Note: the PDK is modified. The flow below ran on IHP SG13G2 with a modified .lib file, in which the cells' delays, pin capacitances and power were randomly rescaled. The results are therefore not those of the original IHP SG13G2. The other PDK files (.lef, .gds, wire RC) are unchanged.

## config.mk

```make
export PLATFORM = ihp-sg13g2
export DESIGN_NAME = csr_stream_bridge
export DESIGN_NICKNAME = d
export VERILOG_FILES = /design/src/rtl/csr_stream_bridge_pkg.sv /design/src/rtl/csr_stream_bridge_fifo_sync.sv /design/src/rtl/csr_stream_bridge.sv
export SDC_FILE = /design/constraint.sdc
export NUM_CORES = 1
export LEC_CHECK = 0
export BUFFER_PORTS_ARGS = -buffer_cell sg13g2_buf_1
export CAP_MARGIN = 20
export CORE_MARGIN = 35
export CORE_UTILIZATION = 30
export CTS_CLUSTER_DIAMETER = 150
export DETAILED_ROUTE_END_ITERATION = 16
export LIB_FILES = /design/modified/sg13g2_stdcell_typ_1p20V_25C.lib
export SETUP_SLACK_MARGIN = 0.1
export SYNTH_ARGS = -nofsm -noshare
export SYNTH_HDL_FRONTEND = slang
export SYNTH_SLANG_ARGS = --single-unit
```

## constraint.sdc

```tcl
create_clock -name sys_clk -period 2.2 [get_ports sys_clk]
set_clock_uncertainty 0.1 [all_clocks]
set_input_delay 0.44 -clock sys_clk [delete_from_list [all_inputs] [get_ports sys_clk]]
set_output_delay 0.44 -clock sys_clk [all_outputs]
set_load 0.01 [all_outputs]
```

## src/rtl/csr_stream_bridge_pkg.sv

```systemverilog
// ============================================================================
// csr_stream_bridge_pkg : shared register map and STATUS bit positions
// Rev 1.0
// ============================================================================
`default_nettype none

package csr_stream_bridge_pkg;

  localparam int c_csr_w  = 8;
  localparam int c_word_w = 16;

  // Register offsets within the bank (csr_adr[3:0])
  localparam logic [3:0] c_ofs_status    = 4'h0;
  localparam logic [3:0] c_ofs_rx_level  = 4'h1;
  localparam logic [3:0] c_ofs_rx_data_l = 4'h2;
  localparam logic [3:0] c_ofs_rx_data_h = 4'h3;
  localparam logic [3:0] c_ofs_tx_data_l = 4'h4;
  localparam logic [3:0] c_ofs_tx_data_h = 4'h5;
  localparam logic [3:0] c_ofs_ctrl      = 4'h6;
  localparam logic [3:0] c_ofs_tx_level  = 4'h7;

  // STATUS bit positions
  localparam int c_st_rx_empty = 0;
  localparam int c_st_rx_full  = 1;
  localparam int c_st_tx_empty = 2;
  localparam int c_st_tx_full  = 3;
  localparam int c_st_tx_ovf   = 4;

  // CTRL bit positions
  localparam int c_ctrl_rx_pop  = 0;
  localparam int c_ctrl_ovf_clr = 1;
  localparam int c_ctrl_flush   = 2;

endpackage

`default_nettype wire

```

## src/rtl/csr_stream_bridge_fifo_sync.sv

```systemverilog
// ============================================================================
// fifo_sync : single-clock FIFO with level count and synchronous flush
// Rev 1.0
// ============================================================================
`default_nettype none

module fifo_sync #(
  parameter int DEPTH_LOG2 = 4,
  parameter int WIDTH      = 16
) (
  input  logic                  clk,
  input  logic                  rst_n,
  input  logic                  push,
  input  logic                  pop,
  input  logic                  flush,
  input  logic [WIDTH-1:0]      din,
  output logic [WIDTH-1:0]      dout,
  output logic [DEPTH_LOG2:0]   level,
  output logic                  empty,
  output logic                  full
);

  localparam int c_depth = 1 << DEPTH_LOG2;

  logic [WIDTH-1:0]      r_mem [c_depth];
  logic [DEPTH_LOG2-1:0] r_wr_ptr;
  logic [DEPTH_LOG2-1:0] r_rd_ptr;
  logic [DEPTH_LOG2:0]   r_level;
  logic                  w_push;
  logic                  w_pop;

  assign empty  = (r_level == '0);
  assign full   = (r_level == (DEPTH_LOG2+1)'(c_depth));
  assign w_push = push & ~full;
  assign w_pop  = pop & ~empty;
  assign level  = r_level;
  assign dout   = r_mem[r_rd_ptr];

  // Flush overrides any same-cycle push or pop
  always_ff @(posedge clk or negedge rst_n) begin
    if (!rst_n) begin
      r_wr_ptr <= '0;
      r_rd_ptr <= '0;
      r_level  <= '0;
    end else if (flush) begin
      r_wr_ptr <= '0;
      r_rd_ptr <= '0;
      r_level  <= '0;
    end else begin
      if (w_push) r_wr_ptr <= r_wr_ptr + 1'b1;
      if (w_pop)  r_rd_ptr <= r_rd_ptr + 1'b1;
      case ({w_push, w_pop})
        2'b10:   r_level <= r_level + 1'b1;
        2'b01:   r_level <= r_level - 1'b1;
        default: r_level <= r_level;
      endcase
    end
  end

  always_ff @(posedge clk) begin
    if (w_push && !flush) r_mem[r_wr_ptr] <= din;
  end

endmodule

`default_nettype wire

```

## src/rtl/csr_stream_bridge.sv

```systemverilog
// ============================================================================
// csr_stream_bridge : CSR-mapped rx/tx word FIFOs between GPMC host and datapath
// Rev 1.0
// ============================================================================
`default_nettype none

module csr_stream_bridge
  import csr_stream_bridge_pkg::*;
#(
  parameter logic [3:0] BANK       = 4'h1,
  parameter int         DEPTH_LOG2 = 4
) (
  input  logic                 sys_clk,
  input  logic                 sys_rst,
  input  logic [13:0]          csr_adr,
  input  logic                 csr_we,
  input  logic [c_csr_w-1:0]   csr_dat_w,
  output logic [c_csr_w-1:0]   csr_dat_r,
  input  logic                 sink_stb,
  output logic                 sink_ack,
  input  logic [c_word_w-1:0]  sink_data,
  output logic                 src_stb,
  input  logic                 src_ack,
  output logic [c_word_w-1:0]  src_data
);

  logic                  w_sel;
  logic [3:0]            w_ofs;
  logic                  w_wr;
  logic                  w_ctrl_wr;
  logic                  w_tx_push;
  logic                  w_rx_pop;
  logic                  w_flush;
  logic                  w_ovf_set;
  logic                  w_ovf_clr;
  logic                  w_unused_adr;
  logic [c_word_w-1:0]   w_rx_head;
  logic [DEPTH_LOG2:0]   w_rx_level;
  logic [DEPTH_LOG2:0]   w_tx_level;
  logic                  w_rx_empty, w_rx_full, w_tx_empty, w_tx_full;
  logic [c_csr_w-1:0]    w_status;
  logic [c_csr_w-1:0]    w_rd_data;
  logic [c_csr_w-1:0]    r_hold;
  logic                  r_tx_ovf;
  logic [c_csr_w-1:0]    r_dat_r;

  assign w_sel        = (csr_adr[13:10] == BANK);
  assign w_ofs        = csr_adr[3:0];
  assign w_unused_adr = ^csr_adr[9:4];
  assign w_wr         = csr_we & w_sel;
  assign w_ctrl_wr    = w_wr & (w_ofs == c_ofs_ctrl);
  assign w_tx_push    = w_wr & (w_ofs == c_ofs_tx_data_h);
  assign w_rx_pop     = w_ctrl_wr & csr_dat_w[c_ctrl_rx_pop];
  assign w_flush      = w_ctrl_wr & csr_dat_w[c_ctrl_flush];
  assign w_ovf_clr    = w_ctrl_wr & csr_dat_w[c_ctrl_ovf_clr];
  assign w_ovf_set    = w_tx_push & w_tx_full;

  assign sink_ack  = ~w_rx_full;
  assign src_stb   = ~w_tx_empty;
  assign csr_dat_r = r_dat_r;

  fifo_sync #(.DEPTH_LOG2(DEPTH_LOG2), .WIDTH(c_word_w)) u_rx_fifo (
    .clk   (sys_clk),
    .rst_n (sys_rst),
    .push  (sink_stb),
    .pop   (w_rx_pop),
    .flush (w_flush),
    .din   (sink_data),
    .dout  (w_rx_head),
    .level (w_rx_level),
    .empty (w_rx_empty),
    .full  (w_rx_full)
  );

  fifo_sync #(.DEPTH_LOG2(DEPTH_LOG2), .WIDTH(c_word_w)) u_tx_fifo (
    .clk   (sys_clk),
    .rst_n (sys_rst),
    .push  (w_tx_push),
    .pop   (src_ack),
    .flush (w_flush),
    .din   ({csr_dat_w, r_hold}),
    .dout  (src_data),
    .level (w_tx_level),
    .empty (w_tx_empty),
    .full  (w_tx_full)
  );

  always_comb begin
    w_status                = '0;
    w_status[c_st_rx_empty] = w_rx_empty;
    w_status[c_st_rx_full]  = w_rx_full;
    w_status[c_st_tx_empty] = w_tx_empty;
    w_status[c_st_tx_full]  = w_tx_full;
    w_status[c_st_tx_ovf]   = r_tx_ovf;
  end

  // RX_DATA reads return zero rather than stale memory when rx is empty
  always_comb begin
    w_rd_data = '0;
    if (w_sel) begin
      case (w_ofs)
        c_ofs_status:    w_rd_data = w_status;
        c_ofs_rx_level:  w_rd_data = c_csr_w'(w_rx_level);
        c_ofs_rx_data_l: w_rd_data = w_rx_empty ? '0 : w_rx_head[7:0];
        c_ofs_rx_data_h: w_rd_data = w_rx_empty ? '0 : w_rx_head[15:8];
        c_ofs_tx_level:  w_rd_data = c_csr_w'(w_tx_level);
        default:         w_rd_data = '0;
      endcase
    end
  end

  always_ff @(posedge sys_clk or negedge sys_rst) begin
    if (!sys_rst) begin
      r_hold   <= '0;
      r_tx_ovf <= 1'b0;
      r_dat_r  <= '0;
    end else begin
      r_dat_r <= w_rd_data;
      if (w_flush)
        r_hold <= '0;
      else if (w_wr && (w_ofs == c_ofs_tx_data_l))
        r_hold <= csr_dat_w;
      // A same-cycle overflow wins over the clear
      if (w_ovf_set)
        r_tx_ovf <= 1'b1;
      else if (w_ovf_clr)
        r_tx_ovf <= 1'b0;
    end
  end

endmodule

`default_nettype wire

```

## ihp-sg13g2_excerpts/config.mk

```make
# Some lines of ihp-sg13g2/config.mk
# The design's config.mk overrides what is set with ?=.
export DONT_USE_CELLS += \
sg13g2_lgcp_1 \
sg13g2_sighold \
sg13g2_slgcp_1 \
sg13g2_dfrbp_2
export IO_PLACER_V ?= Metal2
export IO_PLACER_H ?= Metal3
export CORE_MARGIN ?= 17.5
export PLACE_DENSITY ?= 0.65
export MIN_ROUTING_LAYER    ?= Metal2
export MAX_ROUTING_LAYER    ?= Metal5
```

## ihp-sg13g2_excerpts/tech.lef

```lef
# Some lines of ihp-sg13g2/lef/sg13g2_tech.lef
LAYER Metal1
  TYPE ROUTING ;
  DIRECTION HORIZONTAL ;
  PITCH 0.42 ;
  WIDTH 0.16 ;
END Metal1
LAYER Metal2
  TYPE ROUTING ;
  DIRECTION VERTICAL ;
  PITCH 0.48 ;
  WIDTH 0.20 ;
END Metal2
LAYER Metal3
  TYPE ROUTING ;
  DIRECTION HORIZONTAL ;
  PITCH 0.42 ;
  WIDTH 0.20 ;
END Metal3
LAYER Metal4
  TYPE ROUTING ;
  DIRECTION VERTICAL ;
  PITCH 0.48 ;
  WIDTH 0.20 ;
END Metal4
LAYER Metal5
  TYPE ROUTING ;
  DIRECTION HORIZONTAL ;
  PITCH 0.42 ;
  WIDTH 0.20 ;
END Metal5
# Some lines of ihp-sg13g2/lef/sg13g2_stdcell.lef
SITE CoreSite
  CLASS CORE ;
  SIZE 0.48 BY 3.78 ;
END CoreSite
```

## ihp-sg13g2_excerpts/setRC.tcl

```tcl
# Some lines of ihp-sg13g2/setRC.tcl
# kohm/um and pF/um, for estimates until the routed wires are extracted.
set_layer_rc -layer Metal2 -resistance 2.53519E-03 -capacitance 1.69121E-04
set_layer_rc -layer Metal3 -resistance 1.54329E-03 -capacitance 1.82832E-04
set_layer_rc -layer Metal4 -resistance 6.31424E-04 -capacitance 1.66454E-04
set_layer_rc -layer Metal5 -resistance 6.84051E-04 -capacitance 8.57431E-05
set_wire_rc -signal -resistance 2.07259E-03 -capacitance 1.73072E-04
set_wire_rc -clock -resistance 2.48603E-03 -capacitance 1.44812E-04
```

## ihp-sg13g2_excerpts/modified/cells.lib

```liberty
/* Modified .lib (not the original IHP SG13G2 values) */
/* Excerpt of the modified library that the flow read. Cells: for some kinds of gate, the type with
   the most instances after synthesis of the first run. Some cells of the worst setup path after
   layout of the first run are included. Some of that path's arcs have their delay table, with only
   the index points near the path's slews and loads. Of an arc's conditions, only those that set its
   delay on the path are kept. The other tables are samples, cut to their first index points. Other
   cells, attributes and tables are omitted. */
/* /design/modified/sg13g2_stdcell_typ_1p20V_25C.lib (modified) */
library (sg13g2_stdcell_typ_1p20V_25C) {
  delay_model : table_lookup;
  capacitive_load_unit (1,pf);
  leakage_power_unit : "1pW";
  time_unit : "1ns";
  voltage_unit : "1V";
  nom_voltage : 1.2;
  power_lut_template (POWER_7x7ds1) {
    variable_1 : input_transition_time;
    variable_2 : total_output_net_capacitance;
  }
  lu_table_template (TIMING_DELAY_7x7ds1) {
    variable_1 : input_net_transition;
    variable_2 : total_output_net_capacitance;
  }
  power_lut_template (passive_POWER_7x1ds1) {
    variable_1 : input_transition_time;
  }
  cell (sg13g2_a21oi_1) {
    area : 9.072;
    cell_leakage_power : 49.2251;
    pin (Y) {
      direction : "output";
      function : "!((A1*A2)+B1)";
      timing () {
        related_pin : "A1";
        timing_sense : negative_unate;
        timing_type : combinational;
        cell_rise (TIMING_DELAY_7x7ds1) {
          index_1 ("0.0186, 0.0966");
          index_2 ("0.001, 0.0234, 0.039");
          values ( \
            "0.0417501, 0.159046, 0.239175", \
            "0.0646565, 0.187934, 0.268441" \
          );
        }
      }
    }
    pin (A1) {
      direction : "input";
      capacitance : 0.00217002;
      rise_capacitance : 0.00214986;
      fall_capacitance : 0.00219018;
    }
    pin (A2) {
      direction : "input";
      capacitance : 0.00219563;
      rise_capacitance : 0.00222899;
      fall_capacitance : 0.00216228;
    }
    pin (B1) {
      direction : "input";
      capacitance : 0.00207237;
      rise_capacitance : 0.00212314;
      fall_capacitance : 0.00202161;
    }
  }
  cell (sg13g2_and2_1) {
    area : 9.072;
    cell_leakage_power : 90.8226;
    pin (X) {
      direction : "output";
      function : "(A*B)";
      timing () {
        related_pin : "A";
        timing_sense : positive_unate;
        timing_type : combinational;
        cell_rise (TIMING_DELAY_7x7ds1) {
          index_1 ("0.0186, 0.0966, 0.174");
          index_2 ("0.001, 0.0234, 0.039");
          values ( \
            "0.0477342, 0.097259, 0.128725", \
            "0.0709108, 0.121136, 0.152548", \
            "0.0861199, 0.13694, 0.168515" \
          );
        }
      }
    }
    pin (A) {
      direction : "input";
      capacitance : 0.00175437;
      rise_capacitance : 0.00175562;
      fall_capacitance : 0.00175311;
    }
    pin (B) {
      direction : "input";
      capacitance : 0.00174992;
      rise_capacitance : 0.00178675;
      fall_capacitance : 0.00171309;
    }
  }
  cell (sg13g2_buf_1) {
    area : 7.2576;
    cell_leakage_power : 44.1268;
    pin (X) {
      direction : "output";
      function : "A";
      timing () {
        related_pin : "A";
        timing_sense : positive_unate;
        timing_type : combinational;
        cell_fall (TIMING_DELAY_7x7ds1) {
          index_1 ("0.0186, 0.0966, 0.174");
          index_2 ("0.001, 0.0234, 0.039");
          values ( \
            "0.0384698, 0.0787604, 0.104225", \
            "0.0624013, 0.103759, 0.129272", \
            "0.0769573, 0.119329, 0.144921" \
          );
        }
      }
      internal_power () {
        related_pin : "A";
        rise_power (POWER_7x7ds1) {
          index_1 ("0.0186, 0.0966");
          index_2 ("0.001, 0.0234, 0.039");
          values ( \
            "0.00502869, 0.00538949, 0.00538022", \
            "0.00478988, 0.00508562, 0.0051532" \
          );
        }
      }
    }
    pin (A) {
      direction : "input";
      capacitance : 0.00205968;
      rise_capacitance : 0.00208638;
      fall_capacitance : 0.00203299;
    }
  }
  cell (sg13g2_dfrbpq_1) {
    area : 48.9888;
    cell_leakage_power : 336.941;
    pin (Q) {
      direction : "output";
      function : "IQ";
      timing () {
        related_pin : "CLK";
        timing_sense : non_unate;
        timing_type : rising_edge;
        cell_rise (TIMING_DELAY_7x7ds1) {
          index_1 ("0.0186, 0.0966, 0.174");
          index_2 ("0.001, 0.0234");
          values ( \
            "0.128176, 0.181676", \
            "0.158984, 0.212956", \
            "0.180033, 0.233905" \
          );
        }
      }
    }
    pin (CLK) {
      direction : "input";
      capacitance : 0.0026312;
      rise_capacitance : 0.00282088;
      fall_capacitance : 0.00240989;
      internal_power () {
        rise_power (passive_POWER_7x1ds1) {
          index_1 ("0.0186, 0.0966");
          values ( \
            "0.00718042, 0.00692933" \
          );
        }
      }
    }
    pin (D) {
      direction : "input";
      capacitance : 0.00134864;
      rise_capacitance : 0.00133905;
      fall_capacitance : 0.00135823;
    }
    pin (RESET_B) {
      direction : "input";
      capacitance : 0.00483233;
      rise_capacitance : 0.00484176;
      fall_capacitance : 0.00482446;
    }
    ff (IQ,IQN) {
      clear : "RESET_B'";
      clocked_on : "CLK";
      next_state : "D";
    }
  }
  cell (sg13g2_inv_1) {
    area : 5.4432;
    cell_leakage_power : 32.7617;
    pin (Y) {
      direction : "output";
      function : "!(A)";
      timing () {
        related_pin : "A";
        timing_sense : negative_unate;
        timing_type : combinational;
        cell_rise (TIMING_DELAY_7x7ds1) {
          index_1 ("0.0186, 0.0966, 0.174");
          index_2 ("0.001, 0.0234");
          values ( \
            "0.0135727, 0.056032", \
            "0.02629, 0.0840701", \
            "0.0326431, 0.10628" \
          );
        }
      }
    }
    pin (A) {
      direction : "input";
      capacitance : 0.00263805;
      rise_capacitance : 0.00268566;
      fall_capacitance : 0.00259045;
    }
  }
  cell (sg13g2_mux2_1) {
    area : 18.144;
    cell_leakage_power : 179.827;
    pin (X) {
      direction : "output";
      function : "(!S*A0)+(S*A1)";
      timing () {
        related_pin : "S";
        timing_sense : negative_unate;
        timing_type : combinational;
        when : "(A0 * !A1)";
        cell_fall (TIMING_DELAY_7x7ds1) {
          index_1 ("0.0966, 0.174, 0.3294");
          index_2 ("0.001, 0.0234, 0.039");
          values ( \
            "0.187471, 0.259417, 0.298928", \
            "0.21066, 0.282477, 0.322151", \
            "0.243922, 0.315842, 0.355406" \
          );
        }
      }
      internal_power () {
        related_pin : "S";
        rise_power (POWER_7x7ds1) {
          index_1 ("0.0186, 0.0966");
          index_2 ("0.001, 0.0234, 0.039");
          values ( \
            "0.00780602, 0.00813334, 0.00815699", \
            "0.00772747, 0.00803819, 0.00808841" \
          );
        }
      }
    }
    pin (A0) {
      direction : "input";
      capacitance : 0.00261372;
      rise_capacitance : 0.00265363;
      fall_capacitance : 0.0025738;
    }
    pin (A1) {
      direction : "input";
      capacitance : 0.00271153;
      rise_capacitance : 0.00275129;
      fall_capacitance : 0.00267178;
    }
    pin (S) {
      direction : "input";
      capacitance : 0.00474729;
      rise_capacitance : 0.00479079;
      fall_capacitance : 0.00470379;
    }
  }
  cell (sg13g2_nand2_1) {
    area : 7.2576;
    cell_leakage_power : 37.373;
    pin (Y) {
      direction : "output";
      function : "!(A*B)";
    }
    pin (A) {
      direction : "input";
      capacitance : 0.00213559;
      rise_capacitance : 0.00216645;
      fall_capacitance : 0.00210472;
    }
    pin (B) {
      direction : "input";
      capacitance : 0.00220381;
      rise_capacitance : 0.00229106;
      fall_capacitance : 0.00211655;
    }
  }
  cell (sg13g2_nand3b_1) {
    area : 12.7008;
    pin (Y) {
      direction : "output";
      function : "!(!A_N*B*C)";
      timing () {
        related_pin : "C";
        timing_sense : negative_unate;
        timing_type : combinational;
        cell_fall (TIMING_DELAY_7x7ds1) {
          index_1 ("0.0966, 0.174, 0.3294");
          index_2 ("0.0234, 0.039, 0.0648");
          values ( \
            "0.213334, 0.301426, 0.446534", \
            "0.237846, 0.327085, 0.472551", \
            "0.280002, 0.374308, 0.522936" \
          );
        }
      }
    }
    pin (A_N) {
      direction : "input";
      capacitance : 0.00164469;
      rise_capacitance : 0.00166686;
      fall_capacitance : 0.00162252;
    }
    pin (B) {
      direction : "input";
      capacitance : 0.00220009;
      rise_capacitance : 0.0022783;
      fall_capacitance : 0.00212186;
    }
    pin (C) {
      direction : "input";
      capacitance : 0.00221248;
      rise_capacitance : 0.00230225;
      fall_capacitance : 0.00212271;
    }
  }
  cell (sg13g2_nor2_1) {
    area : 7.2576;
    cell_leakage_power : 67.9973;
    pin (Y) {
      direction : "output";
      function : "!(A+B)";
    }
    pin (A) {
      direction : "input";
      capacitance : 0.00291905;
      rise_capacitance : 0.00289169;
      fall_capacitance : 0.00294641;
    }
    pin (B) {
      direction : "input";
      capacitance : 0.0028023;
      rise_capacitance : 0.00287306;
      fall_capacitance : 0.00273153;
    }
  }
  cell (sg13g2_nor3_2) {
    area : 16.3296;
    pin (Y) {
      direction : "output";
      function : "!(A+B+C)";
      timing () {
        related_pin : "C";
        timing_sense : negative_unate;
        timing_type : combinational;
        cell_rise (TIMING_DELAY_7x7ds1) {
          index_1 ("0.174, 0.3294, 0.6408");
          index_2 ("0.001, 0.0468, 0.078");
          values ( \
            "0.0921702, 0.344793, 0.496475", \
            "0.113727, 0.410089, 0.566374", \
            "0.144879, 0.516899, 0.69484" \
          );
        }
      }
    }
    pin (A) {
      direction : "input";
      capacitance : 0.0055293;
      rise_capacitance : 0.00546615;
      fall_capacitance : 0.00559245;
    }
    pin (B) {
      direction : "input";
      capacitance : 0.00552173;
      rise_capacitance : 0.00552014;
      fall_capacitance : 0.0055233;
    }
    pin (C) {
      direction : "input";
      capacitance : 0.00534898;
      rise_capacitance : 0.00551342;
      fall_capacitance : 0.00518452;
    }
  }
  cell (sg13g2_o21ai_1) {
    area : 9.072;
    cell_leakage_power : 88.648;
    pin (Y) {
      direction : "output";
      function : "!((A1+A2)*B1)";
      timing () {
        related_pin : "A1";
        timing_sense : negative_unate;
        timing_type : combinational;
        cell_rise (TIMING_DELAY_7x7ds1) {
          index_1 ("0.0186, 0.0966");
          index_2 ("0.001, 0.0234");
          values ( \
            "0.0848887, 0.284006", \
            "0.121092, 0.325161" \
          );
        }
      }
    }
    pin (A1) {
      direction : "input";
      capacitance : 0.00259609;
      rise_capacitance : 0.00266742;
      fall_capacitance : 0.00252477;
    }
    pin (A2) {
      direction : "input";
      capacitance : 0.00257226;
      rise_capacitance : 0.00271621;
      fall_capacitance : 0.00242832;
    }
    pin (B1) {
      direction : "input";
      capacitance : 0.00247142;
      rise_capacitance : 0.00254071;
      fall_capacitance : 0.00240212;
    }
  }
  cell (sg13g2_or2_1) {
    area : 9.072;
    pin (X) {
      direction : "output";
      function : "(A+B)";
      timing () {
        related_pin : "A";
        timing_sense : positive_unate;
        timing_type : combinational;
        cell_fall (TIMING_DELAY_7x7ds1) {
          index_1 ("0.0186, 0.0966, 0.174");
          index_2 ("0.039, 0.0648, 0.108");
          values ( \
            "0.17213, 0.223556, 0.30922", \
            "0.19902, 0.250539, 0.336132", \
            "0.219016, 0.270655, 0.356359" \
          );
        }
      }
    }
    pin (A) {
      direction : "input";
      capacitance : 0.00222187;
      rise_capacitance : 0.00221337;
      fall_capacitance : 0.00223037;
    }
    pin (B) {
      direction : "input";
      capacitance : 0.00206741;
      rise_capacitance : 0.00211406;
      fall_capacitance : 0.00202074;
    }
  }
  cell (sg13g2_or4_1) {
    area : 14.5152;
    cell_leakage_power : 49.6436;
    pin (X) {
      direction : "output";
      function : "(A+B+C+D)";
    }
    pin (A) {
      direction : "input";
      capacitance : 0.00232906;
      rise_capacitance : 0.00234092;
      fall_capacitance : 0.00231721;
    }
    pin (B) {
      direction : "input";
      capacitance : 0.00224744;
      rise_capacitance : 0.00227903;
      fall_capacitance : 0.00221585;
    }
    pin (C) {
      direction : "input";
      capacitance : 0.00221795;
      rise_capacitance : 0.00226383;
      fall_capacitance : 0.00217208;
    }
    pin (D) {
      direction : "input";
      capacitance : 0.00214406;
      rise_capacitance : 0.00223791;
      fall_capacitance : 0.00205021;
    }
  }
  cell (sg13g2_tiehi) {
    area : 7.2576;
    cell_leakage_power : 33.6783;
    pin (L_HI) {
      direction : "output";
      function : "1";
    }
  }
  cell (sg13g2_xnor2_1) {
    area : 14.5152;
    cell_leakage_power : 153.866;
    pin (Y) {
      direction : "output";
      function : "!(A^B)";
      timing () {
        related_pin : "A";
        timing_sense : non_unate;
        timing_type : combinational;
        cell_rise (TIMING_DELAY_7x7ds1) {
          index_1 ("0.0186, 0.0966, 0.174");
          index_2 ("0.001, 0.0234, 0.039");
          values ( \
            "0.0576599, 0.1976, 0.292928", \
            "0.0868541, 0.231698, 0.327412", \
            "0.10499, 0.261149, 0.35769" \
          );
        }
      }
    }
    pin (A) {
      direction : "input";
      capacitance : 0.00505961;
      rise_capacitance : 0.00508948;
      fall_capacitance : 0.00502974;
    }
    pin (B) {
      direction : "input";
      capacitance : 0.00457948;
      rise_capacitance : 0.00459865;
      fall_capacitance : 0.00456031;
    }
  }
}
```

Results with the modified .lib:
Word level (Yosys, flattened, before mapping)
Memory sizes are Yosys's and may differ from the RTL's.
Cells that the tools add are included.
{"block": "totals", "register_bits": 43, "latchBits": 0, "mem_bits_rw": 512, "romBits": 0, "in_bits": 43, "out_inout_bits": 26, "elab_cells": 87, "memories": 2}
{"name": "u_rx_fifo.r_mem", "words": 16, "width": 16, "rd": 1, "rd_clocked_by_memory_dff": 0, "write_ports": 1, "line": "csr_stream_bridge_fifo_sync.sv:25", "source": "logic [WIDTH-1:0] r_mem [c_depth];"}
{"name": "u_tx_fifo.r_mem", "words": 16, "width": 16, "rd": 1, "rd_clocked_by_memory_dff": 0, "write_ports": 1, "line": "csr_stream_bridge_fifo_sync.sv:25"}
{"block": "classes", "addsub": 8, "mul": 0, "div": 0, "n_lt_le_gt_ge": 0, "eq_ne": 14, "n_shift": 0, "n_mux": 24, "bitwise_logic": 15, "n_reduce_logical": 15}
{"operator": "two-way mux 8 bit", "count": 5}
{"operator": "case mux 8 bit (5 select lines)", "count": 1}
{"operator": "two-way mux 4 bit", "count": 8}
{"operator": "case mux 5 bit (2 select lines)", "count": 2}
{"operator": "adder 4 x 1 -> 4 bit, second input constant", "count": 4}
{"operator": "equality test 4 x 3 -> 1 bit, second input constant", "count": 4}
{"operator": "nonzero test 2 bit", "count": 6}
{"operator": "AND 1 bit", "count": 11}
{"operator": "adder 5 x 1 -> 5 bit, second input constant", "count": 2}
{"operator": "equality test 5 bit, second input constant", "count": 2}
{"operator": "logical NOT 5 bit", "count": 2}
{"operator": "two-way mux 5 bit", "count": 2}
{"operator": "subtractor 5 x 1 -> 5 bit, second input constant", "count": 2}
{"operator": "equality test 4 x 1 -> 1 bit, second input constant", "count": 2}
{"operator": "equality test 4 x 2 -> 1 bit, second input constant", "count": 2}
{"operator": "two-way mux 1 bit", "count": 6}
{"operator": "nonzero test 3 bit", "count": 2}
{"operator": "equality test 2 x 1 -> 1 bit, second input constant", "count": 2}
{"operator": "equality test 2 bit, second input constant", "count": 2}
{"operator": "logical NOT 4 bit", "count": 1}
{"operator": "inverter 1 bit", "count": 4}
{"operator": "logical AND 1 bit", "count": 3}
{"operator": "logical NOT 1 bit", "count": 1}

Logic depth before layout (Yosys ltp)
Gate-level depths: netlist of the first run.
{"block": "logic_depth", "ltp_word": 8, "depth_mapped": 13, "mapped_depth_nobuf": 6}

By module
From an unflattened synthesis of the first run, not the netlist that was laid out.
{"block": "unflattened", "hier_cells": 1823, "area_unflattened_um2": 48255.4}
{"mod": "fifo_sync", "n_inst": 2, "cells_each": 855, "area_per_inst_um2": 23252.4, "seq_area_each_um2": 13178.0}
{"mod": "csr_stream_bridge", "n_inst": 1, "cells_each": 113, "area_per_inst_um2": 1750.6, "seq_area_each_um2": 832.8}

Worst setup path after synthesis of the first run
No wires, ideal clock.
{"block": "synth_path", "kind": "input to register", "from": "in csr_adr[3]", "to": "mem u_tx_fifo.r_mem[1][8]", "setup_time_ns": 0.101, "arrival_time_ns": 1.488, "required_ns": 1.999, "path_slack_ns": 0.511, "path_stages": 13, "path_buffers": 7, "cell_sequence": "buf_16 > nand3b_1 > buf_4 > or3_1 > buf_4 > nor3_2 > buf_8 > nand3b_1 > buf_4 > nor3_2 > buf_8 > buf_16 > mux2_1"}
{"block": "synth_via", "elab_chain_len": 7, "elab_cells_between_ends": 10, "cone_classes": "eq/ne (2); mux (2); bitwise (4); reduce/logical (2)"}
{"element": "start: declaration", "line": "csr_stream_bridge.sv:15", "source": "input logic [13:0] csr_adr,"}
{"element": "equality test 4 x 3 -> 1 bit", "line": "csr_stream_bridge.sv:51", "source": "assign w_ctrl_wr = w_wr & (w_ofs == c_ofs_ctrl);"}
{"element": "AND 1 bit", "line": "csr_stream_bridge.sv:51"}
{"element": "AND 1 bit", "line": "csr_stream_bridge.sv:54", "source": "assign w_flush = w_ctrl_wr & csr_dat_w[c_ctrl_flush];"}
{"element": "logical NOT 1 bit", "line": "csr_stream_bridge_fifo_sync.sv:61", "source": "if (w_push && !flush) r_mem[r_wr_ptr] <= din;"}
{"element": "logical AND 1 bit (*)", "line": "csr_stream_bridge_fifo_sync.sv:61"}
{"element": "two-way mux 1 bit (*)", "line": "csr_stream_bridge_fifo_sync.sv:61"}
{"element": "two-way mux 1 bit (implied by the code) (*)", "line": "csr_stream_bridge_fifo_sync.sv:61"}
{"element": "end: declaration", "line": "csr_stream_bridge_fifo_sync.sv:25"}
Every way passes the cells marked *; elsewhere a longest branch is shown, timed or not.

Worst setup path after layout of the first run
{"block": "layout_path", "from": "in csr_adr[12]", "to": "mem u_tx_fifo.r_mem[1][6]"}
{"block": "layout_via", "elab_chain_len": 8, "elab_cells_between_ends": 10, "cone_classes": "eq/ne (1); mux (2); bitwise (5); reduce/logical (2)"}
{"element": "equality test 4 x 1 -> 1 bit (*)", "line": "csr_stream_bridge.sv:47", "source": "assign w_sel = (csr_adr[13:10] == BANK);"}
{"element": "AND 1 bit (*)", "line": "csr_stream_bridge.sv:50", "source": "assign w_wr = csr_we & w_sel;"}
{"element": "AND 1 bit", "line": "csr_stream_bridge.sv:51"}
{"element": "AND 1 bit", "line": "csr_stream_bridge.sv:54"}
{"element": "logical NOT 1 bit", "line": "csr_stream_bridge_fifo_sync.sv:61"}
{"element": "logical AND 1 bit (*)", "line": "csr_stream_bridge_fifo_sync.sv:61"}
{"element": "two-way mux 1 bit (*)", "line": "csr_stream_bridge_fifo_sync.sv:61"}
{"element": "two-way mux 1 bit (implied by the code) (*)", "line": "csr_stream_bridge_fifo_sync.sv:61"}
Marks and branches as above.

Use of the excerpt's cells after synthesis of the first run
{"cell": "dfrbpq_1", "count": 555, "area_um2": 27188.8}
{"cell": "mux2_1", "count": 532, "area_um2": 9652.6}
{"cell": "buf_1", "count": 116, "area_um2": 841.9}
{"cell": "nor2_1", "count": 41, "area_um2": 297.6}
{"cell": "nand2_1", "count": 39, "area_um2": 283.0}
{"cell": "o21ai_1", "count": 23, "area_um2": 208.7}
{"cell": "a21oi_1", "count": 19, "area_um2": 172.4}
{"cell": "inv_1", "count": 13, "area_um2": 70.8}
{"cell": "nand3b_1", "count": 11, "area_um2": 139.7}
{"cell": "xnor2_1", "count": 10, "area_um2": 145.2}
{"cell": "and2_1", "count": 8, "area_um2": 72.6}
{"cell": "nor3_2", "count": 6, "area_um2": 98.0}
{"cell": "or4_1", "count": 4, "area_um2": 58.1}
{"cell": "or2_1", "count": 2, "area_um2": 18.1}
{"cell": "tiehi", "count": 1, "area_um2": 7.3}
{"cell": "other types (23)", "count": 381, "area_um2": 8870.0}
{"cell": "total", "count": 1761, "area_um2": 48124.6}

Worst setup path after layout of the first run, arc by arc
Loads are pin plus wire capacitance. Wire resistance can move a delay away from a plain table lookup.
{"block": "layout_path_start", "kind": "input to register", "input_arrival_ns": 0.4400}
{"cell": "buf_1", "arc": "A to X", "edges": "fall to fall", "input_wire_delay_ns": 0.0001, "input_transition_ns": 0.0002, "fanout": 1, "load_cap_pF": 0.0071, "arc_delay_ns": 0.0438}
{"cell": "or2_1", "arc": "A to X", "edges": "fall to fall", "input_wire_delay_ns": 0.0001, "input_transition_ns": 0.0224, "fanout": 5, "load_cap_pF": 0.0456, "arc_delay_ns": 0.1850}
{"cell": "or3_1", "arc": "B to X", "edges": "fall to fall", "input_wire_delay_ns": 0.0028, "input_transition_ns": 0.1334, "fanout": 2, "load_cap_pF": 0.0124, "arc_delay_ns": 0.1822}
{"cell": "nor3_2", "arc": "B to Y", "edges": "fall to rise", "input_wire_delay_ns": 0.0002, "input_transition_ns": 0.0556, "fanout": 5, "load_cap_pF": 0.0254, "arc_delay_ns": 0.2052}
{"cell": "nand3b_1", "arc": "C to Y", "edges": "rise to fall", "input_wire_delay_ns": 0.0006, "input_transition_ns": 0.2103, "fanout": 5, "load_cap_pF": 0.0306, "arc_delay_ns": 0.2893}
{"cell": "nor3_2", "arc": "C to Y", "edges": "fall to rise", "input_wire_delay_ns": 0.0002, "input_transition_ns": 0.2608, "fanout": 3, "load_cap_pF": 0.0130, "arc_delay_ns": 0.1766}
{"cell": "buf_1", "arc": "A to X", "edges": "rise to rise", "input_wire_delay_ns": 0.0001, "input_transition_ns": 0.1576, "fanout": 8, "load_cap_pF": 0.0726, "arc_delay_ns": 0.2195}
{"cell": "mux2_1", "arc": "S to X", "edges": "rise to fall", "input_wire_delay_ns": 0.0028, "input_transition_ns": 0.2186, "fanout": 1, "load_cap_pF": 0.0030, "arc_delay_ns": 0.2268}
{"block": "layout_path_end", "arrival_time_ns": 1.9752, "required_ns": 2.2203, "path_slack_ns": 0.2451}

Results with the modified .lib:
==> results of run 1 <==
-- metrics by stage --
| stage | TNS, ps | hold WS [ps] |
|---|---|---|
| floorplan | 0 | 127 |
| global placement | 0 | 153 |
| detailed placement | -4.96 | 152 |
| CTS | 0 | 149 |
| global route | 0 | 170 |
| finish | 0 | 148 |
-- final cells by class --
class                      count  share of cell area
sequential                   555               0.487
multi-input combinational    965               0.324
clock buffer                  98              0.0795
tie                          512              0.0665
timing repair buffer         293              0.0417
inverter                      13             0.00127
-- cells by family (layout without fill, tap and decap cells) --
family | after synthesis | after routing | synth area share
mux | 679 | 679 | 0.317
flops | 555 | 555 | 0.565
buf+inv | 240 | 404 | 0.0581
simple gates | 201 | 201 | 0.0402
compound gates | 65 | 65 | 0.0136
xor+xnor | 20 | 20 | 0.00603
other cells | 1 | 512 | 0.000151
-- final timing paths --
path	depth (start not counted)	startpoint	end
min	2	u_tx_fifo.r_mem[3][10]	u_tx_fifo.r_mem[3][10]
min reg2reg	2	u_tx_fifo.r_mem[3][10]	u_tx_fifo.r_mem[3][10]
max	8	csr_adr[12]	u_tx_fifo.r_mem[1][6]
min in group asynchronous	1	sys_rst	u_tx_fifo.r_rd_ptr[1]
max reg2reg	7	u_tx_fifo.level[0]	u_tx_fifo.r_mem[1][6]
max in group asynchronous	4	sys_rst	u_rx_fifo.r_wr_ptr[2]
-- cells in the final DEF, fill, tap and decap left out, types with 21 or more instances in the layout --
cell type and n:
buf_1 245, nand2_1 39, mux4_1 147, mux2_1 532, nor2_1 41, nand3_1 21
o21ai_1 23, buf_16 98, buf_2 36, dfrbpq_1 554, tiehi 512
-- where the power goes --
group / internal (mW) / switching (mW)
clock: 5.70 / 2.98
combinational: 3.08 / 1.72
sequential: 11.1 / 0.935
-- registers in the layout, indices dropped and copies added (netlist names) --
name / flops
u_rx_fifo.r_rd_ptr: 4
u_tx_fifo.level: 5
r_tx_ovf: 1
u_tx_fifo.r_mem: 256
csr_dat_r: 8
u_rx_fifo.level: 5
u_rx_fifo.r_wr_ptr: 4
u_tx_fifo.r_rd_ptr: 4
u_tx_fifo.r_wr_ptr: 4
r_hold: 8
u_rx_fifo.r_mem: 256
-- routing by layer --
metal / vias up / track usage / wire length, um
Metal1: 7796 / - / -
Metal2: 7038 / 0.123 / 47600
Metal3: 172 / 0.0872 / 40700
Metal4: 14 / 0.000371 / 1010
Metal5: - / 0 / 144
-- repair_timing --
action	4_1_cts	5_1_grt
resized for setup	1	1
cloned	0	0
hold buffers	0	0
endpoints found under the setup margin	1	2
-- worst max-delay path: cells and delay by family --
family	cells	cell delay [ps]
mux	1	230
simple gates	5	1050
buf+inv	2	260
==> flow_metrics.py, run 1 <==
metrics = {
    "status": {
        "outcome": "complete, but fails checks",
        "violations": "fanout limit",
    },
    "floorplan": {
        "core_um2": 159000,
        "die-area_um2": 221000,
        "rows": 105,
        "die_x_um": 471,
        "initial_core_util": 0.303,
        "nWellTaps": 0,
        "io-pin-count": 69,
        "die_y_um": 471,
    },
    "timing": {
        "worst_pin_slew_ps": 381,
        "fmax_ghz": 0.512,
        "hold_viol_final": 0,
        "finalSetupViolCount": 0,
        "fin_crit_sh": 0.889,
        "maxSlewViolCount": 0,
        "slew_headroom": 0.848,
        "finalCriticalPeriod_ps": 1950,
        "drv_fanout": 1,
        "finalWorstSetupSlack_ps": 245,
        "rsz0062_at_grt": "false",
    },
    "pwr": {
        "power_density_nw_per_um2": 456,
        "leakage_nw": 3980,
        "finalPower_mw": 25.5,
        "ir_worst_vdd_mv": 6.91,
    },
    "logic_synthesis": {
        "synth_area_um2": 48100,
        "synth_seq_cells": 555,
        "synth.most_common_cell": "dfrbpq_1",
        "ys_warn_count": 1,
        "synth_ff_type": "dfrbpq_1",
        "ys_top_cells_by_count": "dfrbpq_1, mux2_1, mux4_1",
        "synth_area_per_cell_um2": 27.3,
        "synth_area_leader_cell": "dfrbpq_1",
        "synth_top_area_frac": 0.565,
        "netlist_instances": 1761,
        "synthTopCellsByArea": "dfrbpq_1, mux2_1, mux4_1",
        "synthDistinctLibCells": 38,
        "ys_seq_area_frac": 0.565,
    },
    "finish": {
        "multi_input_area_um2": 18100,
        "area_delta_synth_final_pct": 16.1,
        "ff_latch_area_um2": 27200,
        "utilization": 0.352,
        "design_area_um2": 55900,
        "fin_cells": 2436,
        "nFillCells": 9537,
        "antenna_cells": 0,
        "fin_nets": 2470,
        "drive_gt1_frac": 0.0722,
    },
    "drt": {
        "drt_iter0_drc": 529,
        "wl_per_cell_um": 36.7,
        "ant_nets": 0,
        "drt_first_pass_iters": 4,
        "num_vias": 15000,
        "drc": 0,
        "wirelength_um": 89400,
        "vias_per_cell": 6.17,
    },
    "place": {
        "pre_cts_ws_ps": -3.92,
        "gp_congestion": 0.471,
        "hpwl_um": 67400,
        "dpl-instance-area_um2": 51400,
        "place_inst": 2338,
        "numPortBuffers": 62,
    },
    "global_route": {
        "grt_max_degree": 17,
        "grt_overflow_total": 0,
        "grt_pass1_vias": 16900,
        "gr-usage-all-layers": 0.0519,
        "grt_pass1_wl_um": 134000,
        "antenna_found_initial": 10,
    },
    "setup_path": {
        "rrSetupSlack_ps": 440,
        "crit_path_top_delay_cell": "nand3b_1",
        "cp_max_fo": 8,
        "critPathArrivalTime_ps": 1980,
        "max_stage_delay_ps": 290,
        "worst_setup_path_end_kind": "flip-flop",
        "crit_type": "primary input to flip-flop",
        "worstPathRequired_ps": 2220,
        "critPathLaunchType": "primary input",
        "crit_path_cell_trace": "buf_1, or2_1, or3_1, nor3_2, nand3b_1, nor3_2, buf_1, mux2_1",
    },
    "hold_path": {
        "min-delay-path-class": "flip-flop to flip-flop",
    },
    "flow_run": {
        "max_cap_viol_count": 0,
    },
    "clock_network": {
        "clock_latency_ps": 220,
        "post-cts-setup-buffers": 0,
        "htree_levels": 4,
        "numCtsBuffers": 87,
        "cts-root-buf": "buf_16",
        "cts_tree": "done",
        "cts_max_path_buffers": 3,
        "clk_pin_slew_worst_paths_ps": 20,
        "cts.sinks": 555,
    },
}
Power figures use the tool's default switching activity.
==> run 2: changes to the inputs <==
- CORE_MARGIN: 35 -> 24
Results with the modified .lib:
==> flow_metrics.py, run 2 (same netlist as run 1, synthesis figures left out) <==
metrics = {
    "setup_path": {
        "crit_type": "primary input to flip-flop",
        "critPathArrivalTime_ps": 2060,
        "critPathLaunchType": "primary input",
        "worst_setup_path_end_kind": "flip-flop",
        "worstPathRequired_ps": 2230,
        "cp_max_fo": 7,
    },
    "clock_network": {
        "cts-root-buf": "buf_16",
        "cts.sinks": 555,
        "htree_levels": 4,
        "clock_latency_ps": 230,
        "cts_hold_buf": 0,
        "clk_pin_slew_worst_paths_ps": 20,
        "cts_tree": "done",
        "numCtsBuffers": 87,
        "cts_max_path_buffers": 3,
    },
    "timing": {
        "fmax_ghz": 0.492,
        "worst_pin_slew_ps": 527,
        "drv_fanout": 1,
        "finalCriticalPeriod_ps": 2030,
        "finalWorstSetupSlack_ps": 166,
        "hold_viol_final": 0,
        "hold_slack_ps": 148,
        "maxSlewViolCount": 0,
        "finalSetupViolCount": 0,
        "rsz0062_at_grt": "false",
        "fin_crit_sh": 0.925,
        "slew_headroom": 0.790,
    },
    "floorplan": {
        "initial_core_util": 0.303,
        "die_y_um": 449,
        "die_x_um": 449,
        "core_um2": 159000,
        "die-area_um2": 201000,
        "io-pin-count": 69,
        "nWellTaps": 0,
        "rows": 105,
    },
    "pwr": {
        "combPwrFrac": 0.190,
        "ir_worst_vdd_mv": 10.7,
        "internal_power_mw": 19.9,
        "leakage_nw": 3970,
        "p_clk_frac": 0.340,
        "switchingPower_mw": 5.70,
        "pwr-share-seq": 0.470,
        "swShare": 0.223,
        "power_density_nw_per_um2": 457,
    },
    "drt": {
        "drt_first_pass_iters": 5,
        "num_vias": 15300,
        "wl_per_cell_um": 37.2,
        "vias_per_cell": 6.23,
        "ant_nets": 0,
        "wirelength_um": 91200,
        "drt_iter0_drc": 671,
        "drc": 0,
    },
    "place": {
        "dpl-instance-area_um2": 51500,
        "gp_congestion": 0.481,
        "hpwl_um": 68000,
        "numPortBuffers": 62,
        "place_inst": 2354,
        "pre_cts_ws_ps": -52.6,
    },
    "global_route": {
        "antenna_found_initial": 6,
        "grt_pass1_wl_um": 135000,
        "grt_pass1_vias": 17000,
        "grt_overflow_total": 0,
        "gr-usage-all-layers": 0.0580,
        "grt_max_degree": 17,
    },
    "flow_run": {
        "max_cap_viol_count": 0,
    },
    "finish": {
        "layout_common_cells": "dfrbpq_1, mux2_1, tiehi, buf_1, mux4_1",
        "layout_commonest_cell": "dfrbpq_1",
        "nFillCells": 9563,
        "drive_gt1_frac": 0.0746,
        "utilization": 0.352,
        "fin_nets": 2488,
        "area_delta_synth_final_pct": 16.3,
        "antenna_cells": 0,
        "fin_cells": 2454,
        "reg.largest.list": "u_rx_fifo.r_mem (256), u_tx_fifo.r_mem (256)",
        "design_area_um2": 56000,
    },
    "status": {
        "outcome": "complete, but fails checks",
        "violations": "fanout limit",
    },
    "hold_path": {
        "min-delay-path-class": "flip-flop to flip-flop",
    },
}
[run 2: power groups by stage]
stage          Clock (mW)  Sequential (mW)  Combinational [mW]
6_report             8.69             12.0                4.86
5_1_grt              9.13             12.2                5.20
4_1_cts              8.77             12.0                4.87
3_5_place_dp            0             12.1                4.82
3_3_place_gp            0             11.9                4.73
2_1_floorplan           0             11.6                4.21
[run 2: repair_timing]
item,4_1_cts,5_1_grt
resized for setup,0,1
setup buffers,0,2
setup endpoints to repair,0,11
[run 2: metrics by stage]
step | TNS (ps) | power [mW]
finish | 0 | 25.6
global route | 0 | 26.5
CTS | 0 | 25.7
detailed placement | -507 | 16.9
global placement | 0 | 16.7
floorplan | 0 | 15.8
[run 2: routing by layer]
| metal | global-route usage | vias to the layer above | routed length [um] |
|---|---|---|---|
| Metal1 | - | 7832 | - |
| Metal2 | 0.137 | 7188 | 48200 |
| Metal3 | 0.0966 | 258 | 41400 |
| Metal4 | 0.00159 | 18 | 1520 |
| Metal5 | 0 | - | 113 |
[run 2: layout make-up]
cell class,instances,area [um2],share of cell area
multi-input cells,965,18100,0.324
flip-flops and latches,555,27200,0.486
inverters,13,70.8,0.00126
clock buffers,98,4450,0.0794
tie cells,512,3720,0.0664
repair buffers,311,2420,0.0433
[run 2: worst max-delay path, stage by stage]
cell	delay (ps)
buf_1	40
nand2b_1	270
or3_1	210
nor3_2	220
nand3b_1	160
buf_1	120
nor2_2	140
buf_1	220
mux2_1	240
[run 2: final timing paths]
| check | start | endpoint | slack (ps) | depth (start not counted) |
|---|---|---|---|---|
| min in group asynchronous | sys_rst | r_hold[7] | 340 | 1 |
| max | csr_adr[11] | u_tx_fifo.r_mem[5][0] | 170 | 9 |
| min reg2reg | u_tx_fifo.r_mem[3][10] | u_tx_fifo.r_mem[3][10] | 150 | 2 |
| min | u_tx_fifo.r_mem[3][10] | u_tx_fifo.r_mem[3][10] | 150 | 2 |
| max in group asynchronous | sys_rst | csr_dat_r[5] | 1300 | 3 |
| max reg2reg | u_rx_fifo.level[0] | u_rx_fifo.r_mem[5][15] | 410 | 7 |
==> run 3: changes to the inputs <==
- CELL_PAD_IN_SITES_DETAIL_PLACEMENT: unset -> 0
- CELL_PAD_IN_SITES_GLOBAL_PLACEMENT: unset -> 2
- CTS_CLUSTER_DIAMETER: 150 -> 50
- PLACE_DENSITY_LB_ADDON: unset -> 0.1
Results with the modified .lib:
==> flow_metrics.py, run 3 (same netlist as run 1, synthesis figures left out) <==
metrics = {
    "drt": {
        "vias_per_cell": 5.79,
        "drt_first_pass_iters": 4,
        "wl_per_cell_um": 37.5,
        "num_vias": 15200,
        "drt_iter0_drc": 467,
        "ant_nets": 0,
        "wirelength_um": 98600,
        "drc": 0,
    },
    "pwr": {
        "swShare": 0.216,
        "pwr-share-seq": 0.373,
        "switchingPower_mw": 6.97,
        "combPwrFrac": 0.150,
        "leakage_nw": 3830,
        "ir_worst_vdd_mv": 6.04,
        "power_density_nw_per_um2": 531,
        "p_clk_frac": 0.476,
        "internal_power_mw": 25.2,
    },
    "timing": {
        "drv_fanout": 1,
        "finalSetupViolCount": 0,
        "finalCriticalPeriod_ps": 1920,
        "finalWorstSetupSlack_ps": 278,
        "slew_headroom": 0.828,
        "hold_slack_ps": 154,
        "worst_pin_slew_ps": 430,
        "hold_viol_final": 0,
        "rsz0062_at_grt": "false",
        "maxSlewViolCount": 0,
        "fmax_ghz": 0.520,
        "fin_crit_sh": 0.874,
    },
    "clock_network": {
        "cts_tree": "done",
        "cts-root-buf": "buf_16",
        "clock_latency_ps": 270,
        "clk_pin_slew_worst_paths_ps": 20,
        "htree_levels": 5,
        "post-cts-setup-buffers": 0,
        "post_cts_resize_count": 2,
        "cts_hold_buf": 0,
        "cts.sinks": 555,
        "numCtsBuffers": 171,
        "cts_max_path_buffers": 4,
    },
    "setup_path": {
        "critPathArrivalTime_ps": 1380,
        "cp_max_fo": 8,
        "crit_type": "flip-flop to primary output",
        "critPathLaunchType": "flip-flop",
        "worst_setup_path_end_kind": "primary output",
        "worstPathRequired_ps": 1660,
        "rrSetupSlack_ps": 430,
    },
    "floorplan": {
        "core_um2": 159000,
        "io-pin-count": 69,
        "die-area_um2": 201000,
        "die_x_um": 449,
        "rows": 105,
        "die_y_um": 449,
        "nWellTaps": 0,
        "initial_core_util": 0.303,
    },
    "finish": {
        "antenna_cells": 0,
        "drive_gt1_frac": 0.126,
        "fin_cells": 2625,
        "nFillCells": 9432,
        "area_delta_synth_final_pct": 26.0,
        "fin_nets": 2583,
        "layout_commonest_cell": "dfrbpq_1",
        "layout_common_cells": "dfrbpq_1, mux2_1, tiehi, buf_1, buf_16",
        "ff_latch_area_um2": 27200,
        "reg.largest.list": "u_rx_fifo.r_mem (256), u_tx_fifo.r_mem (256)",
        "multi_input_area_um2": 18100,
        "utilization": 0.382,
    },
    "place": {
        "place_inst": 2367,
        "pre_cts_ws_ps": -20.1,
        "hpwl_um": 73400,
        "numPortBuffers": 62,
        "gp_congestion": 0.476,
    },
    "global_route": {
        "grt_overflow_total": 0,
        "grt_pass1_wl_um": 144000,
        "grt_max_degree": 17,
        "antenna_found_initial": 3,
        "grt_pass1_vias": 17400,
        "gr-usage-all-layers": 0.0637,
    },
    "status": {
        "outcome": "complete, but fails checks",
        "violations": "fanout limit",
    },
    "flow_run": {
        "max_cap_viol_count": 0,
    },
    "hold_path": {
        "min-delay-path-class": "flip-flop to flip-flop",
    },
}
[run 3: cell types whose count changed in the layout (fill, tap and decap cells not counted)]
cell	change
dfrbpq_1	-1
buf_16	+83
buf_4	+1
inv_1	+31
buf_2	+13
buf_1	-6
dfrbpq_2	+1
inv_4	+5
buf_8	+17
inv_2	+27
[run 3: path summary, 6_finish.rpt]
check / startpoint / endpoint / depth (start not counted)
max in group asynchronous: sys_rst / u_tx_fifo.r_rd_ptr[3] / 3
hold reg to reg: u_tx_fifo.r_mem[3][10] / u_tx_fifo.r_mem[3][10] / 2
hold / removal: u_tx_fifo.r_mem[3][10] / u_tx_fifo.r_mem[3][10] / 2
setup / recovery: u_tx_fifo.r_rd_ptr[0] / src_data[2] / 5
setup reg to reg: u_rx_fifo.level[0] / u_rx_fifo.r_mem[10][5] / 7
min in group asynchronous: sys_rst / u_rx_fifo.r_wr_ptr[1] / 1
[run 3: routing by layer]
metal,track usage,routed length [um],part of all wire,vias up
Metal2,0.154,53600,0.54,6983
Metal5,0,37,0.00038,-
Metal4,0,344,0.0035,8
Metal1,-,-,-,8155
Metal3,0.105,44500,0.45,58
[run 3: critical path: stages, from the launching register on]
cell and delay [ps]:
dfrbpq_2 200, buf_2 110, buf_2 160, mux4_1 300, mux4_1 260, buf_1 80
[run 3: area by class of cell]
type,count,area share
flip-flops and latches,555,0.448
multi-input cells,965,0.299
clock buffers,195,0.141
tie cells,512,0.0613
repair buffers,322,0.0426
clock inverters,63,0.00691
inverters,13,0.00117
[run 3: power by group through the flow]
stage / clock (mW) / sequential [mW] / combinational (mW)
6_report: 15.3 / 12.0 / 4.85
5_1_grt: 16.0 / 12.2 / 5.27
4_1_cts: 15.5 / 12.1 / 4.93
3_5_place_dp: 0 / 12.1 / 4.89
3_3_place_gp: 0 / 12.0 / 4.88
2_1_floorplan: 0 / 11.6 / 4.21
[run 3: through the flow]
step | power [mW] | TNS [ps] | instance area, um2
6_report | 32.2 | 0 | 60700
5_1_grt | 33.5 | 0 | 60700
4_1_cts | 32.5 | 0 | 60700
3_5_place_dp | 17.0 | -86.9 | 51700
3_3_place_gp | 16.9 | -95.3 | 51700
2_1_floorplan | 15.8 | 0 | 51800
